===== src/rtl/pipe_pkg.sv =====
// Shared definitions for pipeline stage registers: control-bit indices,
// default widths and the beat payload layout.
package pipe_pkg;

  localparam int unsigned CTRL_SYSCALL  = 0;
  localparam int unsigned CTRL_REGWRITE = 1;
  localparam int unsigned CTRL_MEMTOREG = 2;
  localparam int unsigned CTRL_MEMWRITE = 3;

  localparam logic [31:0] NOP_INSTR = 32'h0;

  localparam int unsigned DATA_W_DEF   = 32;
  localparam int unsigned NUM_DATA_DEF = 2;
  localparam int unsigned CTRL_W_DEF   = 4;
  localparam int unsigned REG_W_DEF    = 5;

  // Beat payload at the default widths (ctrl in the MSBs, rd in the LSBs).
  typedef struct packed {
    logic [CTRL_W_DEF-1:0]                ctrl;
    logic [NUM_DATA_DEF*DATA_W_DEF-1:0]   data;
    logic [31:0]                          instr;
    logic [REG_W_DEF-1:0]                 wreg;
    logic [REG_W_DEF-1:0]                 rd;
  } payload_t;

endpackage


===== src/rtl/pipe_slot.sv =====
// One valid bit plus payload register with load, clear and synchronous reset.
module pipe_slot #(
  parameter int unsigned W        = 8,
  parameter bit          ZERO_CLR = 1'b1
) (
  input  logic         clk,
  input  logic         rst,
  input  logic         load_i,
  input  logic         clear_i,
  input  logic [W-1:0] pay_i,
  output logic         valid_o,
  output logic [W-1:0] pay_o
);

  logic         valid_q;
  logic [W-1:0] pay_q;

  // Clear wins over load; a cleared slot reads as a zero bubble.
  always_ff @(posedge clk) begin
    if (rst) begin
      valid_q <= 1'b0;
      pay_q   <= '0;
    end else if (clear_i) begin
      valid_q <= 1'b0;
      if (ZERO_CLR) pay_q <= '0;
    end else if (load_i) begin
      valid_q <= 1'b1;
      pay_q   <= pay_i;
    end
  end

  assign valid_o = valid_q;
  assign pay_o   = pay_q;

endmodule


===== src/rtl/pipe_stage_skid.sv =====
// Pipeline stage register with valid/ready handshake, one-entry skid buffer,
// flush-to-bubble and hazard taps. MAIN drives the outputs, SKID is overflow.
module pipe_stage_skid
  import pipe_pkg::*;
#(
  parameter int unsigned DATA_W       = DATA_W_DEF,
  parameter int unsigned NUM_DATA     = NUM_DATA_DEF,
  parameter int unsigned CTRL_W       = CTRL_W_DEF,
  parameter int unsigned REGWRITE_BIT = CTRL_REGWRITE,
  parameter int unsigned MEMTOREG_BIT = CTRL_MEMTOREG,
  parameter int unsigned REG_W        = REG_W_DEF,
  parameter bit          ZERO_BUBBLE  = 1'b1
) (
  input  logic                       clk,
  input  logic                       rst,
  input  logic                       flush,
  input  logic                       in_valid,
  output logic                       in_ready,
  input  logic [CTRL_W-1:0]          in_ctrl,
  input  logic [NUM_DATA*DATA_W-1:0] in_data,
  input  logic [31:0]                in_instr,
  input  logic [REG_W-1:0]           in_wreg,
  input  logic [REG_W-1:0]           in_rd,
  output logic                       out_valid,
  input  logic                       out_ready,
  output logic [CTRL_W-1:0]          out_ctrl,
  output logic [NUM_DATA*DATA_W-1:0] out_data,
  output logic [31:0]                out_instr,
  output logic [REG_W-1:0]           out_wreg,
  output logic [REG_W-1:0]           out_rd,
  output logic                       haz_regwrite,
  output logic                       haz_memtoreg,
  output logic [REG_W-1:0]           haz_wreg,
  output logic [1:0]                 occ
);

  localparam int unsigned DW    = NUM_DATA * DATA_W;
  localparam int unsigned PAY_W = CTRL_W + DW + 32 + 2 * REG_W;

  logic             main_v, skid_v;
  logic [PAY_W-1:0] main_pay, skid_pay, in_pay, main_d;
  logic             accept, rel;
  logic             main_load, main_clr, skid_load, skid_clr;

  assign in_pay = {in_ctrl, in_data, in_instr, in_wreg, in_rd};
  assign accept = in_valid & ~skid_v;
  assign rel    = main_v & out_ready;

  // Slot control from (occupancy, accept, release); flush empties both slots.
  always_comb begin
    main_load = 1'b0;
    main_clr  = 1'b0;
    skid_load = 1'b0;
    skid_clr  = 1'b0;
    main_d    = in_pay;
    if (flush) begin
      main_clr = 1'b1;
      skid_clr = 1'b1;
    end else if (skid_v) begin
      if (rel) begin
        main_load = 1'b1;
        main_d    = skid_pay;
        skid_clr  = 1'b1;
      end
    end else if (main_v) begin
      if (accept && rel) begin
        main_load = 1'b1;
      end else if (rel) begin
        main_clr = 1'b1;
      end else if (accept) begin
        skid_load = 1'b1;
      end
    end else if (accept) begin
      main_load = 1'b1;
    end
  end

  pipe_slot #(.W(PAY_W), .ZERO_CLR(ZERO_BUBBLE)) u_main (
    .clk     (clk),
    .rst     (rst),
    .load_i  (main_load),
    .clear_i (main_clr),
    .pay_i   (main_d),
    .valid_o (main_v),
    .pay_o   (main_pay)
  );

  pipe_slot #(.W(PAY_W), .ZERO_CLR(ZERO_BUBBLE)) u_skid (
    .clk     (clk),
    .rst     (rst),
    .load_i  (skid_load),
    .clear_i (skid_clr),
    .pay_i   (in_pay),
    .valid_o (skid_v),
    .pay_o   (skid_pay)
  );

  assign {out_ctrl, out_data, out_instr, out_wreg, out_rd} = main_pay;
  assign out_valid = main_v;
  assign in_ready  = ~skid_v;
  assign occ       = 2'(main_v) + 2'(skid_v);

  assign haz_regwrite = out_ctrl[REGWRITE_BIT] & out_valid;
  assign haz_memtoreg = out_ctrl[MEMTOREG_BIT] & out_valid;
  assign haz_wreg     = out_valid ? out_wreg : '0;

endmodule


===== config.mk =====
export PLATFORM = asap7
export DESIGN_NAME = pipe_stage_skid
export DESIGN_NICKNAME = d
export VERILOG_FILES = /design/src/rtl/pipe_pkg.sv /design/src/rtl/pipe_slot.sv /design/src/rtl/pipe_stage_skid.sv
export SDC_FILE = /design/constraint.sdc
export NUM_CORES = 1
export LEC_CHECK = 0
export ABC_AREA = 1
export BUFFER_PORTS_ARGS = -buffer_cell BUFx2_ASAP7_75t_R
export CAP_MARGIN = 20
export CORE_UTILIZATION = 35
export CORNER = TC
export CTS_BUF_LIST = BUFx4_ASAP7_75t_R BUFx8_ASAP7_75t_R
export DETAILED_ROUTE_END_ITERATION = 7
export GPL_TIMING_DRIVEN = 0
export SLEW_MARGIN = 20
export SYNTH_ARGS = -nofsm -noshare
export SYNTH_HDL_FRONTEND = slang
export SYNTH_SLANG_ARGS = --single-unit

===== constraint.sdc =====
# times in ps, capacitances in fF
create_clock -name clk -period 260 [get_ports clk]
set_input_delay 26 -clock clk [delete_from_list [all_inputs] [get_ports clk]]
set_output_delay 26 -clock clk [all_outputs]
set_load 2 [all_outputs]

==> metrics.yaml, run 1 <==
ys_warn_count: 1
p_leak_nw: 204.9
max_freq_mhz: 3809
htreeDepth: 1
grt_usage: 0.08923
hold_class: "in2reg"
grt-ovfl-total: 0
fin_hold_ws_ps: 4.523
internal_power_mw: 1.703
hold_viol_final: 0
start_util: 0.3532
antenna_left: 0
core_region_area_um2: 503.4
pin_count: 236
grt_pass1_vias: 13461
slew_headroom: 0.7530
cts_buffers: 29
critical_path_class: "reg2reg"
io_buffers: 235
seq_area_frac_synth: 0.3641
syn_to_final_growth_pct: 31.94
violations: "setup timing"
nNetsFinal: 2052
synthCells: 1365
synth_common_cells: "230 x NOR2x1, 223 x AOI21x1, 222 x DFFHQNx1, 115 x INVx1, 112 x NAND2x1"
cts-root-buf: "BUFx8"
cp.arrival_ps: 332
p_clk_frac: 0.368
dr.first_iter.drc_count: 164
vias: 13666
clk_latency_ps: 84
die_h_um: 24.54
worst_clock_skew_ps: 6.129
setup_viol: 10
chipWidth_um: 24.54
avgRoutedWirePerCell_um: 2.130
placed_cells: 1766
synth.net_count: 1480
critPathRequiredTime_ps: 329
first_pass_iters: 4
post-route-min-period_ps: 262.5
multiInputGateArea_um2: 97.03
p_seq_frac: 0.454
layout.cells.non_filler: 2116
drc: 0
place_ws_ps: -31.31
yosys-top-cells-area: "DFFHQNx1 36%, AOI21x1 15%, NOR2x1 11%, NAND3x1 10%, OAI21x1 7.3%"
slew_viol_final: 0
drive_gt1_frac: 0.3672
yosys_register_bits: 222
period_share: 1.010
final_cell_area_um2: 234.6
netlist_area_um2: 177.8
yosys.cell_types.count: 18
peakVddDrop_uv: 4449
combPwrFrac: 0.178
worst-slew-pin-transition_ps: 79.05
cts.sinks: 222
synth_top_area_cell: "DFFHQNx1"
placed_area_um2: 199.8
gp_congestion: 0.5334
wirelength_mm: 4.508
final_util: 0.4660
cp-end-kind: "flop"
yosys_most_used_dff: "DFFHQNx1"
synth.most_common_cell: "NOR2x1"
clockBufferDepth: 3
yosysTopAreaCellShare: 0.3641
status: "finished with violations"
synth.avg_cell_area_um2: 0.1302
dieArea_um2: 602.1
clkSlewWorstSetupHoldPaths_ps: 16
n_antenna_cell: 0
fin_ws_ps: -2.545
grt_pass1_wl_mm: 6.995
routed_via_density: 6.458
fillCellCount: 2532
maxCapViolCount: 0
cts_tree: "done"
path_max_fanout: 10
start_kind: "flop"
grt_start_max_net_pins: 14
powerDensity_mw_per_mm2: 9817
seq_area_um2: 64.75
rows: 83
grt_setup_unrepaired: "yes"
async_flop_share: 0
sw_frac_of_total: 0.2606
switching_power_mw: 0.6002
hpwl_mm: 3.112
area by class of cell:
class / instances / share of cell area
clock buffers: 41 / 0.02778
repair buffers: 542 / 0.1724
inverters: 116 / 0.02169
multi-input cells: 903 / 0.4136
clock inverters: 3 / 0.0008080
plain buffers: 123 / 0.06706
flip-flops and latches: 222 / 0.2760
well taps: 166 / 0.02064
metrics by stage:
stage | power [mW] | setup TNS (ps)
floorplan | 1.285 | 0
global placement | 1.387 | -5068
detailed placement | 1.387 | -5306
CTS | 2.303 | -10.40
global route | 2.367 | -889.6
finish | 2.303 | -6.909
logic make-up (layout without fill, tap and decap cells):
| group | Yosys count | count (layout) | share of synthesized area |
|---|---|---|---|
| AO/OA/AOI/OAI | 446 | 446 | 0.2743 |
| XOR/XNOR | 1 | 1 | 0.0009021 |
| buffers and inverters | 240 | 825 | 0.09045 |
| flip-flops | 222 | 222 | 0.3641 |
| AND/OR/NAND/NOR | 456 | 456 | 0.2702 |
layout by cell type, fill, tap and decap left out, types with 2 or more instances in the layout:
cell type / Yosys / final
AO21x1: 111 / 111
BUFx4f: 27 / 34
BUFx12f: 0 / 13
BUFx8: 0 / 32
BUFx6f: 2 / 47
BUFx4: 0 / 9
BUFx3: 43 / 21
NAND3x1: 111 / 111
AOI21x1: 223 / 223
NOR2x2: 1 / 2
DFFHQNx1: 222 / 221
BUFx2: 52 / 550
NOR2x1: 230 / 229
OAI21x1: 111 / 111
NAND2x1: 112 / 112
INVx2: 1 / 3
INVx1: 115 / 115
path summary, 6_finish.rpt:
| check | slack, ps | endpoint | depth (start not counted) | startpoint |
|---|---|---|---|---|
| worst min register to register | 66 | u_main.pay_o[49] | 3 | u_main.pay_o[49] |
| worst max register to register | -3 | u_main.pay_o[9] | 9 | u_skid.valid_o |
| worst max-delay path | -3 | u_main.pay_o[9] | 9 | u_skid.valid_o |
| worst min-delay path | 5 | u_main.pay_o[58] | 5 | in_data[16] |
power by group through the flow:
stage / combinational, mW / sequential (mW) / clock [mW]
floorplan: 0.208 / 1.08 / 0
global placement: 0.309 / 1.08 / 0
detailed placement: 0.310 / 1.08 / 0
CTS: 0.397 / 1.05 / 0.860
global route: 0.429 / 1.05 / 0.892
finish: 0.409 / 1.05 / 0.848
timing repair:
action	CTS	global route
resized for setup	125	50
endpoints found under the setup margin	230	213
setup buffers	2	4
hold buffers	291	7
hold endpoints to repair	220	7
gates cloned	0	3
sequential cells by signal, indices dropped and copies added, names as in the netlist:
register / count
u_skid.valid_o: 1
u_main.valid_o: 1
u_skid.pay_o: 110
u_main.pay_o: 110
routing by layer:
layer / part of all wire / routed length, µm / vias to the layer above / GRT usage
M1: - / - / 5568 / -
M3: 0.49 / 2218 / 545 / 0.1884
M5: 0.035 / 160 / 0 / 0.02169
M7: 0 / 0 / - / 0
M2: 0.40 / 1818 / 7380 / 0.1973
M4: 0.069 / 312 / 173 / 0.02486
M6: 0 / 0 / 0 / 0
worst max-delay path, stage by stage, from the launching register on:
cell      delay (ps)
DFFHQNx1          59
BUFx6f            26
NOR2x2            16
INVx1             13
AOI21x1           17
INVx2             13
BUFx6f            28
BUFx4f            34
NOR2x1            20
AOI21x1           15
Note: power is estimated with default switching activity, not from simulation.
==> inputs of run 2 (changes only) <==
CORE_MARGIN = 0.5   (was unset)
REMOVE_ABC_BUFFERS = 1   (was unset)
clock period = 330 ps   (was 260 ps; I/O delays follow)
==> metrics.yaml, run 2 (same netlist as run 1, synthesis figures left out) <==
status: "finished with violations"
violations: "setup timing"
path_cells: "NOR2x2, BUFx6f, INVx2, AOI21x1, BUFx6f, INVx11, BUFx3, BUFx24, NOR2x1, AOI21x1"
grt_pass1_vias: 13020  # -3.3%
start_util: 0.3532  # unchanged
drc: 0  # unchanged
tns_ps: -15.56  # -8.649 ps
start_kind: "flop"
grt_pass1_wl_mm: 6.211  # -11%
layout_commonest_cell: "BUFx2"
cts.sinks: 222  # unchanged
antenna_left: 0  # unchanged
critPathSlowestCell: "DFFHQNx2"
htreeDepth: 1  # unchanged
pin_count: 236  # unchanged
clkSlewWorstSetupHoldPaths_ps: 16  # about the same
vias: 13377  # -2.1%
drive_gt1_frac: 0.3608  # -0.006333
dr.first_iter.drc_count: 138  # -16%
final_util: 0.4689  # +0.002925
grt_setup_unrepaired: "yes"
clk_latency_ps: 88  # +4 ps
peakVddDrop_uv: 4162  # -6.5%
cp.arrival_ps: 403  # +71 ps
hold_viol_final: 0  # unchanged
grt_usage: 0.08299  # -0.006233
slew_viol_final: 0  # unchanged
worst_clock_skew_ps: 8.627  # +2.498 ps
grt_start_max_net_pins: 50  # +36
first_pass_iters: 3  # -1
max_freq_mhz: 3001  # -21%
gp_congestion: 0.5226  # -2.0%
routed_via_density: 6.506  # +0.74%
setup_viol: 9  # -1
die_h_um: 23.54  # -4.1%
rows: 83  # unchanged
hpwl_mm: 2.740  # -12%
fin_ws_ps: -3.263  # -0.7176 ps
critPathMaxStageDelay_ps: 69  # +9 ps
io_buffers: 235  # unchanged
syn_to_final_growth_pct: 32.77
worst-slew-pin-transition_ps: 129.6  # +50.57 ps
grt-ovfl-total: 0  # unchanged
maxCapViolCount: 0  # unchanged
critical_path_class: "reg2reg"
cts_tree: "done"
cts-root-buf: "BUFx8"
avgRoutedWirePerCell_um: 1.869  # -12%
cts_buffers: 30  # +3.4%
slew_headroom: 0.5950  # -0.1580
powerDensity_mw_per_mm2: 8057  # -18%
nNetsFinal: 1985  # -3.3%
chipWidth_um: 23.54  # -4.1%
wirelength_mm: 3.842  # -15%
layout_common_cells: "462 x BUFx2, 223 x AOI21x1, 220 x DFFHQNx1"
core_region_area_um2: 503.4  # unchanged
hold_class: "in2reg"
fillCellCount: 2438  # -3.7%
period_share: 1.010  # about the same
cp-end-kind: "flop"
place_ws_ps: -145.5  # -114.2 ps
clockBufferDepth: 3  # unchanged
n_antenna_cell: 0  # unchanged
post-route-min-period_ps: 333.3  # +70.72 ps
dieArea_um2: 554.0  # -8.0%
critPathRequiredTime_ps: 399  # +70 ps
p_leak_nw: 215.1  # +5.0%
path_max_fanout: 47  # +37
[run 2: changes by cell type in the layout (fill, tap and decap cells not counted), moves of 3 or more]
cell / previous run / this run
BUFx2: 550 / 462
BUFx6f: 47 / 82
BUFx16f: 0 / 3
BUFx3: 21 / 30
BUFx4f: 34 / 1
NOR2x1: 229 / 208
BUFx8: 32 / 40
NOR2x2: 2 / 23
[run 2: cell type report]
| cell class | count | area [µm²] | share of cell area |
|---|---|---|---|
| Timing Repair Buffer | 597 | 54.56 | 0.2311 |
| Inverter | 116 | 5.234 | 0.02217 |
| Tap cell | 166 | 4.841 | 0.02051 |
| Clock buffer | 50 | 8.019 | 0.03397 |
| Multi-Input combinational cell | 903 | 98.52 | 0.4174 |
| Sequential cell | 222 | 64.76 | 0.2744 |
| Clock inverter | 2 | 0.1166 | 0.0004941 |
[run 2: worst max-delay path: cells and delay by family (launching register included)]
family | cells | cell delay [ps]
AOI/OAI and AO/OA | 2 | 30
buffers and inverters | 6 | 114
DFF | 1 | 69
and+or+nand+nor | 2 | 56
[run 2: metal layers]
layer  share of wire  up-vias  GRT usage  wire [µm]
M7                 0        -          0          0
M6                 0        0          0          0
M5             0.035        0    0.02012        134
M4             0.079      169    0.02526        303
M3              0.47      544     0.1670       1809
M2              0.41     7224     0.1919       1594
M1                 -     5440          -          -
[run 2: what timing repair did]
| action | in CTS | in global routing |
|---|---|---|
| gates resized for setup | 16 | 35 |
| hold buffers | 227 | 0 |
| gates cloned | 0 | 2 |
| pin swaps | 6 | 22 |
| setup buffers | 14 | 20 |
| setup endpoints to repair | 193 | 85 |
| endpoints found under the hold margin | 220 | 0 |
[run 2: path summary, 6_finish.rpt]
kind / start / end / slack (ps) / cells past startpoint
worst min register to register: u_main.pay_o[48] / u_main.pay_o[48] / 66 / 3
worst max-delay path: u_skid.valid_o / u_main.pay_o[28] / -3 / 10
worst max register to register: u_skid.valid_o / u_main.pay_o[28] / -3 / 10
worst min-delay path: in_ctrl[0] / u_main.pay_o[106] / 6 / 5
[run 2: metrics by stage]
stage               hold WS, ps  power, mW  cell area [µm²]  instances
floorplan                 42.82      1.024            166.8       1241
global placement          64.60      1.116            188.8       1642
detailed placement        63.90      1.112            207.9       1762
CTS                      0.1411      1.911            233.8       2047
global route             0.7167      1.961            236.1       2056
finish                    5.743      1.902            236.1       2056
[run 2: power breakdown]
part	internal, mW	switching [mW]
clock	0.461	0.299
sequential	0.820	0.00479
combinational	0.144	0.173
==> inputs of run 3 (changes only) <==
CORE_UTILIZATION = 63   (was 35)
PLACE_DENSITY = 0.89   (was unset)
==> metrics.yaml, run 3 (same netlist as run 1, synthesis figures left out) <==
grt_usage: 0.1883  # +0.1053
critPathRequiredTime_ps: 411  # +12 ps
placed_area_um2: 205.8  # -1.0%
dr.first_iter.drc_count: 270  # +96%
internal_power_mw: 1.344  # -5.6%
slew_viol_final: 0  # unchanged
maxCapViolCount: 0  # unchanged
rr_worst_depth: 10  # unchanged
die_h_um: 17.80  # -24%
n_antenna_cell: 0  # unchanged
route.m4.wl_um: 718  # +140%
hold_class: "in2reg"
r2r-end: "u_main.pay_o[53]"
fin_ws_ps: -5.822  # -2.560 ps
htreeDepth: 1  # unchanged
cts-root-buf: "BUFx4"
syn_to_final_growth_pct: 38.53
path_max_fanout: 8  # -83%
total_power_mw: 1.844  # -3.0%
wirelength_mm: 5.699  # +48%
avgRoutedWirePerCell_um: 2.605  # +39%
whs_path_depth: 5  # unchanged
violations: "setup timing"
first_pass_iters: 4  # +1
cts.sinks: 222  # unchanged
cp-end-kind: "flop"
fin_hold_ws_ps: 3.493  # -2.250 ps
period_share: 1.018  # +0.007757
max_freq_mhz: 2978  # -0.76%
powerDensity_mw_per_mm2: 7486  # -7.1%
m3_length_mm: 3.098  # +71%
start_util: 0.6344  # +0.2813
wl_m2_mm: 1.604  # +0.63%
layout.cells.non_filler: 2188  # +6.4%
core_region_area_um2: 280.2  # -44%
grt-ovfl-total: 0  # unchanged
sw_frac_of_total: 0.2707  # +0.01992
cts_tree: "done"
grt_pass1_vias: 15144  # +16%
clkSlewWorstSetupHoldPaths_ps: 16  # about the same
status: "finished with violations"
final_util: 0.8789  # +0.4100
setup_viol: 24  # +15
placed_cells: 1715  # -2.7%
routed_via_density: 7.480  # +15%
hold_path_end: "u_skid.pay_o[45]"
switching_power_mw: 0.4991  # +4.7%
clk_latency_ps: 99  # +11 ps
place_ws_ps: -162.6  # -17.04 ps
min_from: "in_data[3]"
tns_ps: -38.74  # -23.18 ps
reg2reg_from: "u_skid.valid_o"
layout_commonest_cell: "BUFx2"
io_buffers: 235  # unchanged
vias: 16367  # +22%
slew_headroom: 0.5269  # -0.06809
grt_start_max_net_pins: 34  # -32%
pin_count: 236  # unchanged
nNetsFinal: 2165  # +9.1%
worst-slew-pin-transition_ps: 151.4  # +21.79 ps
hpwl_mm: 2.566  # -6.3%
grt_pass1_wl_mm: 7.751  # +25%
p_leak_nw: 224.1  # +4.2%
cts_buffers: 27  # -10%
worst_clock_skew_ps: 7.914  # -0.7127 ps
drc: 0  # unchanged
final_cell_area_um2: 246.3  # +4.3%
critical_path_class: "reg2reg"
combPwrFrac: 0.201  # +0.034
reg2reg_slack_ps: -6  # -3 ps
chipWidth_um: 17.80  # -24%
layout_common_cells: "651 x BUFx2, 223 x AOI21x1, 220 x DFFHQNx1"
peakVddDrop_uv: 3980  # -4.4%
hold_viol_final: 0  # unchanged
gp_congestion: 0.5255  # +0.55%
p_clk_frac: 0.352  # -0.048
post-route-min-period_ps: 335.8  # +2.560 ps
start_kind: "flop"
cp.arrival_ps: 417  # +14 ps
p_seq_frac: 0.447  # +0.013
rows: 62  # -25%
antenna_left: 0  # unchanged
clockBufferDepth: 3  # unchanged
dieArea_um2: 316.8  # -43%
drive_gt1_frac: 0.4104  # +0.04952
==> run 3: how the worst max path moves through the flow <==
stage                               from           endpoint  slack [ps]  cells past startpoint
after floorplan           u_main.valid_o    u_main.pay_o[0]        -903                      5
after global placement    u_main.valid_o  u_main.pay_o[108]       -1170                      6
after detailed placement  u_main.valid_o  u_main.pay_o[101]        -163                     11
after CTS                 u_main.valid_o  u_skid.pay_o[103]           2                      9
after global routing      u_skid.valid_o   u_main.pay_o[53]         -10                     10
final                     u_skid.valid_o   u_main.pay_o[53]          -6                     10
==> run 3: repair_timing <==
action                     4_1_cts  5_1_grt
cloned                           6        1
pin swaps                        5        3
hold endpoints to repair       220       54
hold buffers                   356       60
setup endpoints to repair      179      139
setup buffers                   12       10
gates resized for setup         18       22
==> run 3: layer usage <==
layer | GRT usage | up-vias | share of wire
M4 | 0.03339 | 303 | 0.13
M2 | 0.3791 | 8593 | 0.28
M1 | - | 5794 | -
M5 | 0.04317 | 0 | 0.049
M6 | 0 | 0 | 0
M7 | 0 | - | 0
M3 | 0.4479 | 1677 | 0.54
==> run 3: area by class of cell <==
type | count | area [µm²]
tap | 124 | 3.616
timing repair buffer | 778 | 67.64
multi-input combinational | 903 | 98.05
sequential | 222 | 64.76
inverter | 116 | 5.468
fill | 768 | 33.94
timing repair inverter | 2 | 0.4666
clock buffer | 43 | 6.284
==> run 3: power groups by stage <==
| stage | logic [mW] | registers, mW | clock network (mW) |
|---|---|---|---|
| final | 0.371 | 0.824 | 0.648 |
| after global routing | 0.380 | 0.824 | 0.668 |
| after CTS | 0.336 | 0.824 | 0.629 |
| after detailed placement | 0.257 | 0.850 | 0 |
| after global placement | 0.258 | 0.849 | 0 |
| after floorplan | 0.175 | 0.849 | 0 |
==> run 3: critical path: stages, from the launching register on <==
cell      delay, ps
DFFHQNx2         79
BUFx3            31
INVx1            14
NOR2x1           15
AOI21x1          20
BUFx3            33
BUFx6f           28
BUFx6f           27
BUFx6f           27
OAI21x1          17
AOI21x1          15
